===== src/rtl/qam_pkg.sv =====
// Shared state encoding, default burst framing and preamble bit selection
// for the QAM transmit controller.
package qam_pkg;

    typedef enum logic [1:0] {
        ST_IDLE     = 2'd0,
        ST_PREAMBLE = 2'd1,
        ST_PAYLOAD  = 2'd2,
        ST_FLUSH    = 2'd3
    } state_t;

    localparam int          PRE_LEN_DEF   = 32;
    localparam logic [31:0] PRE_PAT_DEF   = 32'hCCCC_CCCC;
    localparam int          FLUSH_LEN_DEF = 64;
    localparam int          BYTE_BITS     = 8;

    // Preamble bit k is taken from the top of the pattern, MSB first.
    function automatic logic pre_bit(input logic [31:0] pat, input logic [4:0] k);
        return pat[5'd31 - k];
    endfunction

endpackage


===== src/rtl/qam_tx_shreg.sv =====
// 8-bit payload shift register: parallel load, shift left, MSB is the serial bit.
module qam_tx_shreg
    import qam_pkg::*;
(
    input  logic                 clk,
    input  logic                 reset,
    input  logic                 load,
    input  logic                 shift,
    input  logic [BYTE_BITS-1:0] din,
    output logic                 msb
);

    logic [BYTE_BITS-1:0] sr;

    // Load wins over shift so the next byte lands on the last bit of the previous one.
    always_ff @(posedge clk or negedge reset) begin
        if (!reset) begin
            sr <= '0;
        end else if (load) begin
            sr <= din;
        end else if (shift) begin
            sr <= {sr[BYTE_BITS-2:0], 1'b0};
        end
    end

    assign msb = sr[BYTE_BITS-1];

endmodule


===== src/rtl/qam_tx_ctrl.sv =====
// Burst framer for the QAM transmit chain: preamble, payload bytes MSB first,
// then zero flush bits, with underrun detection on the byte handshake.
module qam_tx_ctrl
    import qam_pkg::*;
#(
    parameter int          PRE_LEN   = PRE_LEN_DEF,
    parameter logic [31:0] PRE_PAT   = PRE_PAT_DEF,
    parameter int          FLUSH_LEN = FLUSH_LEN_DEF
) (
    input  logic       clk,
    input  logic       reset,
    input  logic       start,
    input  logic [7:0] len,
    input  logic [7:0] s_data,
    input  logic       s_valid,
    output logic       s_ready,
    output logic       en,
    output logic       Bin,
    output logic       busy,
    output logic       done,
    output logic       underrun
);

    localparam logic [7:0] PRE_LAST   = 8'(PRE_LEN - 1);
    localparam logic [7:0] FLUSH_LAST = 8'(FLUSH_LEN - 1);
    localparam logic [7:0] BYTE_LAST  = 8'(BYTE_BITS - 1);

    state_t     state;
    logic [7:0] bit_cnt;
    logic [7:0] byte_cnt;
    logic [7:0] len_q;
    logic       last_pre;
    logic       last_bit;
    logic       last_byte;
    logic       load;
    logic       shift;
    logic       sr_msb;

    assign last_pre  = (state == ST_PREAMBLE) && (bit_cnt == PRE_LAST);
    assign last_bit  = (state == ST_PAYLOAD) && (bit_cnt == BYTE_LAST);
    assign last_byte = (byte_cnt == len_q - 8'd1);
    assign s_ready   = last_pre || (last_bit && !last_byte);
    assign load      = s_ready && s_valid;
    assign shift     = (state == ST_PAYLOAD);

    qam_tx_shreg u_shreg (
        .clk   (clk),
        .reset (reset),
        .load  (load),
        .shift (shift),
        .din   (s_data),
        .msb   (sr_msb)
    );

    // Outputs trail the state by one cycle; done fires on the first IDLE cycle
    // whose output register still shows the last flush bit (en still high).
    always_ff @(posedge clk or negedge reset) begin
        if (!reset) begin
            state    <= ST_IDLE;
            bit_cnt  <= '0;
            byte_cnt <= '0;
            len_q    <= '0;
            en       <= 1'b0;
            Bin      <= 1'b0;
            busy     <= 1'b0;
            done     <= 1'b0;
            underrun <= 1'b0;
        end else begin
            en   <= (state != ST_IDLE);
            busy <= (state != ST_IDLE);
            done <= (state == ST_IDLE) && en;
            Bin  <= 1'b0;
            case (state)
                ST_IDLE: begin
                    if (start && (len != 8'd0)) begin
                        state    <= ST_PREAMBLE;
                        len_q    <= len;
                        underrun <= 1'b0;
                        bit_cnt  <= '0;
                        byte_cnt <= '0;
                    end
                end
                ST_PREAMBLE: begin
                    Bin <= pre_bit(PRE_PAT, bit_cnt[4:0]);
                    if (bit_cnt == PRE_LAST) begin
                        bit_cnt  <= '0;
                        byte_cnt <= '0;
                        if (s_valid) begin
                            state <= ST_PAYLOAD;
                        end else begin
                            underrun <= 1'b1;
                            state    <= ST_FLUSH;
                        end
                    end else begin
                        bit_cnt <= bit_cnt + 8'd1;
                    end
                end
                ST_PAYLOAD: begin
                    Bin <= sr_msb;
                    if (bit_cnt == BYTE_LAST) begin
                        bit_cnt <= '0;
                        if (last_byte) begin
                            state <= ST_FLUSH;
                        end else if (s_valid) begin
                            byte_cnt <= byte_cnt + 8'd1;
                        end else begin
                            underrun <= 1'b1;
                            state    <= ST_FLUSH;
                        end
                    end else begin
                        bit_cnt <= bit_cnt + 8'd1;
                    end
                end
                ST_FLUSH: begin
                    if (bit_cnt == FLUSH_LAST) begin
                        bit_cnt <= '0;
                        state   <= ST_IDLE;
                    end else begin
                        bit_cnt <= bit_cnt + 8'd1;
                    end
                end
                default: state <= ST_IDLE;
            endcase
        end
    end

endmodule


===== config.mk =====
export PLATFORM = asap7
export DESIGN_NAME = qam_tx_ctrl
export DESIGN_NICKNAME = d
export VERILOG_FILES = /design/src/rtl/qam_pkg.sv /design/src/rtl/qam_tx_shreg.sv /design/src/rtl/qam_tx_ctrl.sv
export SDC_FILE = /design/constraint.sdc
export NUM_CORES = 1
export LEC_CHECK = 0
export ABC_AREA = 1
export BUFFER_PORTS_ARGS = -buffer_cell BUFx2_ASAP7_75t_R
export CAP_MARGIN = 20
export CORE_MARGIN = 1
export CORE_UTILIZATION = 49
export CORNER = BC
export CTS_CLUSTER_SIZE = 14
export DETAILED_ROUTE_END_ITERATION = 16
export PLACE_DENSITY = 0.69
export SYNTH_ARGS = -nofsm -noshare
export SYNTH_HDL_FRONTEND = slang
export SYNTH_SLANG_ARGS = --single-unit
export TNS_END_PERCENT = 1

===== constraint.sdc =====
# times in ps, capacitances in fF
create_clock -name clk -period 290 [get_ports clk]
set_input_delay 43.5 -clock clk [delete_from_list [all_inputs] [get_ports clk]]
set_output_delay 43.5 -clock clk [all_outputs]
set_load 0.5 [all_outputs]

# Word-level counts from Yosys, hierarchy flattened
# Memory sizes are Yosys's and may differ from the RTL's.
# Cells that the tools add are included.
[classes] add_sub_neg=4 order_cmp=1 eq_ne=14 n_mux=28 reduce_logical=17
[op_table] cell="8-bit two-way mux" count=10
[op_table] cell="8-bit one-hot mux with 4 select lines" count=1
[op_table] cell="8-bit one-hot mux with 3 select lines" count=1
[op_table] cell="8-bit by 1-bit adder with 8-bit output (second input constant)" count=2
[op_table] cell="2-bit two-way mux" count=6
[op_table] cell="5-bit AND reduction" count=2
[op_table] cell="8-bit by 3-bit == test with 1-bit output (second input constant)" count=1
[op_table] cell="8-bit by 5-bit == test with 1-bit output (second input constant)" count=1
[op_table] cell="8-bit by 6-bit == test with 1-bit output (second input constant)" count=1
[op_table] cell="8-bit == test" count=1
[op_table] cell="2-bit one-hot mux with 4 select lines" count=1
[op_table] cell="8-bit nonzero test" count=1
[op_table] cell="8-bit by 1-bit subtractor with 8-bit output (second input constant)" count=1
[op_table] cell="1-bit two-way mux" count=7
[op_table] cell="1-bit logical AND" count=6
[op_table] cell="5-bit by 6-bit less-than comparator with 1-bit output (second input constant)" count=1
[op_table] cell="2-bit by 1-bit inequality test with 1-bit output (second input constant)" count=3
[op_table] cell="2-bit inequality test (second input constant)" count=3
[op_table] cell="6-bit AND reduction" count=1
[op_table] cell="5-bit subtractor (first input constant)" count=1
[op_table] cell="2-bit == test (second input constant)" count=2
[op_table] cell="2-bit nonzero test" count=2
[op_table] cell="3-bit inequality test (second input constant)" count=1
[op_table] cell="1-bit one-hot mux with 3 select lines" count=1
[op_table] cell="7 further kinds" count=7
[totals] reg_bits=38 mem_bits_ro=32 input_bits=20 output_inout_bits=6 mem_count=1
[mem_list] name="(no name shown)" depth=32 width=1 read_ports=1 rd_clocked_by_memory_dff=0 write_ports=0 line="qam_pkg.sv:19" text="return pat[5'd31 - k];"

# Depth between registers and ports, before layout
# Gate-level depths: netlist of the first run.
[logic_depth] depth_word=7 mapped_depth=14

# Modules after synthesis
# A second synthesis of the first run with hierarchy kept.
[hier_totals] cells_unflattened=324 hier_area_um2=41.611
[modules_own_cells] mod="qam_tx_ctrl" instances=1 cells_each=269 area_each_um2=34.132 seq_area_each_um2=11.372
[modules_own_cells] mod="qam_tx_shreg" instances=1 cells_each=55 area_each_um2=7.480 seq_area_each_um2=3.033

# Least setup slack after synthesis of the first run
# OpenSTA, ideal clock, no wires.
[synth_timing] kind="reg2reg" from="register len_q[2]" to="register underrun" arrival_ps=227.4 slack_ps=47.4 path_stages_with_launch=11 path_buffers=0 path_cell_list="DFFASRHQNx1 NAND3x2 XOR2x1 XOR2x2 NAND2x1 NOR2x2 NAND2x2 AOI21x1 INVx2 NAND2x1 AOI21x1"
[synth_between] elab_chain_cells=4
[synth_lines] item="start, declared" line="qam_tx_ctrl.sv:31" text="logic [7:0] len_q;"
[synth_lines] item="start signal, assigned" line="qam_tx_ctrl.sv:77" text="len_q <= len;"
[synth_lines] item="8-bit by 1-bit subtractor with 8-bit output" line="qam_tx_ctrl.sv:41" text="assign last_byte = (byte_cnt == len_q - 8'd1);"
[synth_lines] item="8-bit == test" line="qam_tx_ctrl.sv:41"
[synth_lines] item="2-bit inequality test (no source line)"
[synth_lines] item="5-bit AND reduction (no source line)"
[synth_lines] item="end signal, assigned" line="qam_tx_ctrl.sv:67" text="underrun <= 1'b0;"
[synth_lines] item="end signal, assigned" line="qam_tx_ctrl.sv:78" text="underrun <= 1'b0;"
[synth_lines] item="end signal, assigned" line="qam_tx_ctrl.sv:91" text="underrun <= 1'b1;"
[synth_lines] item="end, declared" line="qam_tx_ctrl.sv:21" text="output logic underrun"
# No other way between the ends.
# A chain may end at the register's enable or synchronous reset.

# Final worst setup path of the first run
[layout_timing] from="register len_q[2]" to="output port s_ready"
[layout_between] elab_chain_cells=5
[layout_lines] item="8-bit by 1-bit subtractor with 8-bit output" line="qam_tx_ctrl.sv:41"
[layout_lines] item="8-bit == test" line="qam_tx_ctrl.sv:41"
[layout_lines] item="1-bit zero test" line="qam_tx_ctrl.sv:42" text="assign s_ready = last_pre || (last_bit && !last_byte);"
[layout_lines] item="1-bit logical AND" line="qam_tx_ctrl.sv:42"
[layout_lines] item="1-bit logical OR" line="qam_tx_ctrl.sv:42"
[layout_lines] item="end, declared" line="qam_tx_ctrl.sv:16" text="output logic s_ready,"
# No other way between the ends.

==> impl_metrics.yaml, run 1 <==
worst_setup_path:
  critPathMaxFanout: 4
  path_cells: "NAND3x2 -> BUFx6f -> NOR2x1 -> AOI21x1 -> INVx1 -> AOI21x1 -> NOR2x2 -> NOR3x1 -> OAI21x1 -> BUFx3"
  critPathSlowestCell: "DFFASRHQNx1"
  path_buf_inv: 3
  rrSetupSlack_ps: 18
  timing.rr.end: "u_shreg.sr[5]"
  crit_type: "register to output pin"
  critical_path.startpoint_type: "register"
  crit_path_end_kind: "output pin"
  crit_path_frequent_cell: "AOI21x1"
  ff2ff_path_depth: 13
  cp_slowest_stage_delay_ps: 62
  critPathRequiredTime_ps: 247
  arrival_ps: 240
  crit_family: "flip-flops"
  rr_startpoint: "len_q[2]"
pwr:
  p_leak_nw: 25.6
  max-vdd-ir-drop_v: 0.00619
  cellPowerDensity_nw_per_um2: 26300
floorplan:
  die_h_um: 11.3
  die_w_um: 11.3
  io_pins: 26
  start_util: 0.497
  row_count: 34
  die_area_um2: 127
  core_area_um2: 84.8
detailed_routing:
  drt_iter0_drc: 71
  dr.pass1.iters: 2
  drc_errors: 0
  postRouteAntennaNets: 0
  avgViaCountPerCell: 6.03
  route.final.wire_length_um: 718
  wl_per_cell_um: 1.53
  vias: 2824
finish:
  nNetsFinal: 419
  area_delta_synth_final_pct: 16.7
  utilization: 0.580
  layout_commonest_cell: "INVx1"
  final_cells: 468
  drive_gt1_frac: 0.255
  fill_cells: 487
  final_cell_mix: "45 x INVx1, 44 x NAND2x1, 38 x DFFASRHQNx1, 38 x TIEHIx1, 32 x NOR2x1"
  final_cell_area_um2: 49.2
  diodes: 0
cts:
  cts_max_level: 2
  clock_latency_ps: 40
  clock_sinks: 38
  cts_tree: "built"
  ctsRootBufferMaster: "BUFx2"
  clk_path_buf_depth: 2
  cts_buffers: 5
  clkTransAtPathRegs_ps: 28
hold_path:
  hold_depth: 3
  min_to: "u_shreg.sr[0]"
  min_path_type: "input pin to register"
  hp-start: "s_data[0]"
timing:
  slew_viol_final: 0
  min_period_ps: 283
  whs_ps: 11.2
  setup_viol: 0
  worst_pin_slew_ps: 127
  rsz0062_at_grt: "yes"
  fin_crit_sh: 0.977
  relSlewSlack: 0.602
  fmax_mhz: 3530
  hold_violations: 0
  finClkSkew_ps: 3.89
global_routing:
  overflow: 0
  grt_max_degree: 39
  first_global_vias: 2751
  gr-usage-all-layers: 0.0733
  grt_pass1_wl_um: 1210
run:
  drv_cap: 0
synth:
  syn_area_per_cell_um2: 0.131
  syn_area_um2: 42.1
  syn-instance-count: 322
  ys_async_sr_fraction: 1.00
  synth.area.top_cells: "DFFASRHQNx1 34%, NAND2x1 9.6%, OAI21x1 7.8%, NOR2x1 6.6%, INVx1 4.9%"
  synth_seq_cells: 38
  synth-seq-area-share: 0.342
  synth_top_area_cell: "DFFASRHQNx1"
  synth_ff_type: "DFFASRHQNx1"
  ys.warnings.count: 1
  yosysTopAreaCellShare: 0.342
  synth.distinct_cells: 37
placed_design:
  portBuffers: 25
  dp.cells: 444
  routabilityCongestion: 0.546
  placedInstanceArea_um2: 46.6
  dpl.hpwl_um: 529
status:
  outcome: "finished, final reports clean"
## worst register-to-register path: cells and delay by family (launching register included)
kind | cells | stage delay (ps)
AO/OA/AOI/OAI | 5 | 79
AND/OR/NAND/NOR | 5 | 75
flip-flops | 1 | 62
buffers and inverters | 3 | 43
## cell type report
class	instances	area, um^2	share of cell area
inverter	51	2.45	0.0498
clock buffer	7	0.773	0.0157
clock inverter	1	0.0875	0.00178
tie	38	1.66	0.0338
multi-input combinational	218	23.9	0.485
timing repair buffer	47	3.94	0.0801
sequential	38	14.4	0.293
tap	68	1.98	0.0403
## sequential cells by signal, indices dropped and copies added (netlist names)
register    count
Bin             1
busy            1
len_q           8
bit_cnt         8
byte_cnt        8
underrun        1
u_shreg.sr      8
state           2
done            1
## per-stage QoR
stage	total power [W]	setup TNS (ps)	setup slack, ps
floorplan	0.00103	0	47.4
global placement	0.00107	0	23.7
detailed placement	0.00107	0	22.0
CTS	0.00127	0	0.281
global route	0.00135	-2.90	-2.90
finish	0.00130	0	6.80
## synthesized netlist by cell type (2+ instances only)
| library cell | n |
|---|---|
| OA21x2 | 7 |
| NAND3x1 | 8 |
| NAND2x2 | 6 |
| AND2x2 | 4 |
| NAND2x1 | 46 |
| OR4x1 | 2 |
| AOI21x1 | 15 |
| INVx2 | 2 |
| DFFASRHQNx1 | 38 |
| AND3x1 | 19 |
| NOR2x2 | 10 |
| NOR3x1 | 5 |
| AOI211x1 | 3 |
| NOR2x1 | 32 |
| BUFx2 | 4 |
| BUFx8 | 2 |
| AO32x1 | 2 |
| BUFx6f | 3 |
| INVx1 | 47 |
| XOR2x2 | 5 |
| BUFx3 | 5 |
| OAI21x1 | 28 |
| AO21x1 | 14 |
| OR5x1 | 2 |
## worst max path at each step
| stage | from | end | cells after the start |
|---|---|---|---|
| after detailed placement | len_q[1] | u_shreg.sr[5] | 11 |
| after floorplan | len_q[2] | underrun | 10 |
| after global routing | len_q[2] | s_ready | 10 |
| final | len_q[2] | s_ready | 10 |
| after global placement | len_q[1] | u_shreg.sr[5] | 11 |
| after CTS | len_q[2] | s_ready | 10 |
## layer usage
metal	routed length, um	track usage
M7	0	0
M6	0	0
M5	15	0.0144
M4	39	0.0194
M3	381	0.156
M2	282	0.165
## power by group
part           switching (W)  total [W]  internal (W)
registers          0.0000663   0.000320      0.000254
clock network      0.0000703   0.000135     0.0000645
logic               0.000497   0.000840      0.000343
total               0.000634    0.00130      0.000661
## logic make-up (layout without fill, tap and decap cells)
| family | after synthesis | count (layout) | share of synthesized area |
|---|---|---|---|
| AOI/OAI and AO/OA | 71 | 71 | 0.189 |
| xor gates and xnor gates | 6 | 6 | 0.0232 |
| buffers and inverters | 65 | 106 | 0.0934 |
| DFF | 38 | 38 | 0.342 |
| other | 1 | 38 | 0.00104 |
| and+or+nand+nor | 141 | 141 | 0.352 |
## repair_timing
item / 4_1_cts / 5_1_grt
resized for setup: 2 / 3
pin swaps: 3 / 5
setup endpoints to repair: 1 / 1
hold buffers: 0 / 0
setup buffers: 12 / 4
gates cloned: 0 / 0
(Power assumes the default switching activity.)
==> run 2, diff against run 1 <==
- clock period: 290 -> 360 ps (I/O delays scaled with it)
==> impl_metrics.yaml, run 2 (synthesis gave the netlist of run 1 again) <==
detailed_routing:
  drt_iter0_drc: 65
  avgViaCountPerCell: 5.98
  wl_per_cell_um: 1.48
  wl_m4_um: 43
  drt-m2-wl_um: 263
  dr_wl_m3_um: 339
  route.final.wire_length_um: 666
  dr.pass1.iters: 4
  vias: 2684
  postRouteAntennaNets: 0
  drc_errors: 0
floorplan:
  start_util: 0.497
  die_w_um: 11.3
  die_h_um: 11.3
  core_area_um2: 84.8
  die_area_um2: 127
  io_pins: 26
  row_count: 34
worst_setup_path:
  rr_startpoint: "len_q[1]"
  crit_path_end_kind: "output pin"
  critPathMaxFanout: 8
  crit_type: "register to output pin"
  cp_slowest_stage_delay_ps: 70
  arrival_ps: 263
  critical_path.startpoint_type: "register"
  path_cells: "NAND3x2 -> XOR2x1 -> XOR2x2 -> NAND2x1 -> NOR3x1 -> OAI21x1 -> BUFx2"
  rrSetupSlack_ps: 86
  critPathRequiredTime_ps: 306
  ff2ff_path_depth: 11
  timing.rr.end: "byte_cnt[2]"
  critPathSlowestCell: "DFFASRHQNx1"
finish:
  fill_cells: 471
  diodes: 0
  drive_gt1_frac: 0.207
  area_delta_synth_final_pct: 11.9
  final_cell_mix: "47 x INVx1, 46 x NAND2x1, 38 x DFFASRHQNx1, 38 x TIEHIx1, 32 x NOR2x1"
  layout_commonest_cell: "INVx1"
  nNetsFinal: 400
pwr:
  seqPwrFrac: 0.286
  p_int_w: 0.000470
  p_leak_nw: 23.6
  p_comb_frac: 0.601
  power_w: 0.000954
  swShare: 0.508
  max-vdd-ir-drop_v: 0.00486
  power_switching_w: 0.000485
  clkPwrFrac: 0.113
  cellPowerDensity_nw_per_um2: 20200
timing:
  fmax_mhz: 3160
  rsz0062_at_grt: "no"
  slew_viol_final: 0
  setup_viol: 0
  worst_pin_slew_ps: 130
  relSlewSlack: 0.595
  min_period_ps: 317
  setup_tns_ps: 0
  finClkSkew_ps: 4.75
  hold_violations: 0
  fin_crit_sh: 0.880
cts:
  cts_resized: 0
  clkTransAtPathRegs_ps: 29
  cts_max_level: 2
  clk_path_buf_depth: 2
  cts-hold-fix-buffers: 0
  clock_sinks: 38
  cts_buffers: 5
  cts_setup_buffers: 0
  ctsRootBufferMaster: "BUFx2"
  cts_tree: "built"
  clock_latency_ps: 40
placed_design:
  dpl.hpwl_um: 518
  portBuffers: 25
  routabilityCongestion: 0.542
global_routing:
  grt_pass1_wl_um: 1160
  grt_max_degree: 39
  overflow: 0
  first_global_vias: 2653
  gr-usage-all-layers: 0.0707
run:
  drv_cap: 0
hold_path:
  min_to: "u_shreg.sr[0]"
  hp-start: "s_data[0]"
  min_path_type: "input pin to register"
  hold_depth: 3
status:
  outcome: "finished, final reports clean"
## run 2: power groups by stage
stage | Combinational [W] | Clock [W] | Sequential [W]
floorplan | 0.000581 | 0 | 0.000246
global route | 0.000603 | 0.000114 | 0.000279
detailed placement | 0.000575 | 0 | 0.000279
CTS | 0.000577 | 0.000110 | 0.000274
finish | 0.000573 | 0.000108 | 0.000273
global placement | 0.000571 | 0 | 0.000278
## run 2: worst max-delay path by stage
stage                         from       to  slack, ps  depth (start not counted)
after floorplan           len_q[2]  s_ready        108                          7
after global placement    len_q[1]  s_ready         92                          7
after detailed placement  len_q[1]  s_ready         91                          7
after CTS                 len_q[1]  s_ready         42                          7
after global routing      len_q[1]  s_ready         33                          7
final                     len_q[1]  s_ready         43                          7
## run 2: per-stage QoR
stage / std cells / hold WS, ps / setup slack [ps] / utilization / cell area (um^2)
after floorplan: 359 / 37.1 / 108 / - / 43.8
after global placement: 441 / 40.2 / 92.2 / 0.546 / 46.3
after detailed placement: 441 / 41.1 / 91.3 / 0.546 / 46.3
after CTS: 449 / 21.4 / 42.5 / 0.556 / 47.2
after global routing: 449 / 20.5 / 33.3 / 0.556 / 47.2
final: 449 / 22.6 / 43.1 / 0.556 / 47.2
## run 2: final cells by class
cell class	count	area (um^2)	share of cell area
Tap cell	68	1.98	0.0420
Multi-Input combinational cell	218	23.8	0.504
Sequential cell	38	14.4	0.305
Inverter	51	2.42	0.0513
Clock inverter	1	0.0875	0.00185
Tie cell	38	1.66	0.0352
Clock buffer	7	0.773	0.0164
Timing Repair Buffer	28	2.08	0.0442
## run 2: routing by layer
metal | GRT usage | part of all wire
M3 | 0.147 | 0.51
M7 | 0 | 0
M2 | 0.162 | 0.39
M4 | 0.0187 | 0.065
M6 | 0 | 0
M5 | 0.0154 | 0.029
## run 2: critical path: cells and delay by family (launching register included)
family	cells	cell delay [ps]
buffers and inverters	1	15
AO/OA/AOI/OAI	1	14
AND/OR/NAND/NOR	3	75
flip-flops	1	70
XOR/XNOR	2	47
==> run 3, diff against run 2 <==
- clock period: 360 -> 400 ps (I/O delays scaled with it)
==> impl_metrics.yaml, run 3 (synthesis gave the netlist of run 1 again) <==
hold_path:
  min_path_type: "input pin to register"
timing:
  worst_pin_slew_ps: 127
  relSlewSlack: 0.602
  min_period_ps: 351
  setup_viol: 0
  hold_violations: 0
  setup_tns_ps: 0
  fin_crit_sh: 0.876
  fmax_mhz: 2850
  finClkSkew_ps: 4.68
  rsz0062_at_grt: "no"
  slew_viol_final: 0
worst_setup_path:
  critPathMaxFanout: 8
  rrSetupSlack_ps: 112
  crit_path_end_kind: "output pin"
  cp_slowest_stage_delay_ps: 70
  critPathRequiredTime_ps: 340
  critical_path.startpoint_type: "register"
  critPathSlowestCell: "DFFASRHQNx1"
  path_cells: "NAND3x2 -> XOR2x1 -> XOR2x2 -> NAND2x1 -> NOR3x1 -> OAI21x1 -> BUFx2"
  arrival_ps: 291
  crit_type: "register to output pin"
global_routing:
  grt_max_degree: 39
  gr-usage-all-layers: 0.0697
  grt_pass1_wl_um: 1140
  first_global_vias: 2641
  overflow: 0
status:
  outcome: "finished, final reports clean"
pwr:
  power_switching_w: 0.000437
  clkPwrFrac: 0.098
  p_int_w: 0.000405
  seqPwrFrac: 0.311
  cellPowerDensity_nw_per_um2: 18000
  p_leak_nw: 23.2
  p_comb_frac: 0.591
  swShare: 0.519
  max-vdd-ir-drop_v: 0.00453
run:
  drv_cap: 0
finish:
  diodes: 0
  final_cell_area_um2: 46.7
  nNetsFinal: 397
  area_delta_synth_final_pct: 10.9
  drive_gt1_frac: 0.201
  layout_commonest_cell: "INVx1"
  utilization: 0.551
  final_cell_mix: "47 x INVx1, 46 x NAND2x1, 38 x DFFASRHQNx1, 38 x TIEHIx1, 32 x NOR2x1"
  fill_cells: 476
placed_design:
  dpl.hpwl_um: 518
  portBuffers: 25
  placedInstanceArea_um2: 46.0
  routabilityCongestion: 0.554
detailed_routing:
  postRouteAntennaNets: 0
  drt_iter0_drc: 47
  wl_per_cell_um: 1.52
  route.final.wire_length_um: 676
  drc_errors: 0
  vias: 2662
  avgViaCountPerCell: 5.97
  dr.pass1.iters: 4
floorplan:
  die_area_um2: 127
  core_area_um2: 84.8
  die_h_um: 11.3
  io_pins: 26
  row_count: 34
  die_w_um: 11.3
  start_util: 0.497
cts:
  cts_resized: 0
  cts_buffers: 5
  clkTransAtPathRegs_ps: 30
  cts-hold-fix-buffers: 0
  ctsRootBufferMaster: "BUFx2"
  clk_path_buf_depth: 2
  cts_max_level: 2
  cts_setup_buffers: 0
  clock_latency_ps: 41
  clock_sinks: 38
  cts_tree: "built"
run 3: power by group through the flow:
stage / clock (W) / combinational (W) / sequential, W
floorplan: 0 / 0.000523 / 0.000222
global placement: 0 / 0.000495 / 0.000265
detailed placement: 0 / 0.000499 / 0.000267
CTS: 0.0000846 / 0.000500 / 0.000263
global route: 0.0000878 / 0.000521 / 0.000267
finish: 0.0000827 / 0.000497 / 0.000262
run 3: metrics by stage:
stage | hold slack, ps | cells | setup WS, ps | power [W]
final | 26.9 | 446 | 49.4 | 0.000841
after global routing | 25.4 | 446 | 36.8 | 0.000876
after CTS | 26.8 | 446 | 48.0 | 0.000848
after detailed placement | 40.1 | 438 | 97.1 | 0.000765
after global placement | 39.8 | 438 | 100 | 0.000760
after floorplan | 38.2 | 359 | 142 | 0.000745
run 3: layer usage:
metal / global-route usage / vias up / routed length (um)
M1: - / 1094 / -
M2: 0.154 / 1478 / 269
M3: 0.150 / 69 / 352
M4: 0.0184 / 21 / 37
M5: 0.0154 / 0 / 17
M6: 0 / 0 / 0
M7: 0 / - / 0
run 3: path summary, 6_finish.rpt:
check	startpoint	cells past startpoint	to
min in group asynchronous	reset	1	byte_cnt[1]
max in group asynchronous	reset	1	underrun
hold / removal	s_data[0]	3	u_shreg.sr[0]
setup / recovery	len_q[1]	7	s_ready
setup reg to reg	state[0]	10	byte_cnt[7]
hold reg to reg	underrun	1	underrun
run 3: critical path: cells and delay by family, from the launching register on:
| kind | cells | cell delay, ps |
|---|---|---|
| compound gates | 1 | 32 |
| flops | 1 | 70 |
| buf+inv | 1 | 22 |
| xor+xnor | 2 | 47 |
| simple gates | 3 | 75 |
run 3: layout make-up:
type,instances,area (um^2),area share
clock buffer,6,0.539,0.0115
inverter,51,2.42,0.0518
timing repair buffer,25,1.82,0.0390
sequential,38,14.4,0.308
multi-input combinational,218,23.8,0.508
clock inverter,2,0.146,0.00312
tap,68,1.98,0.0424
tie,38,1.66,0.0356
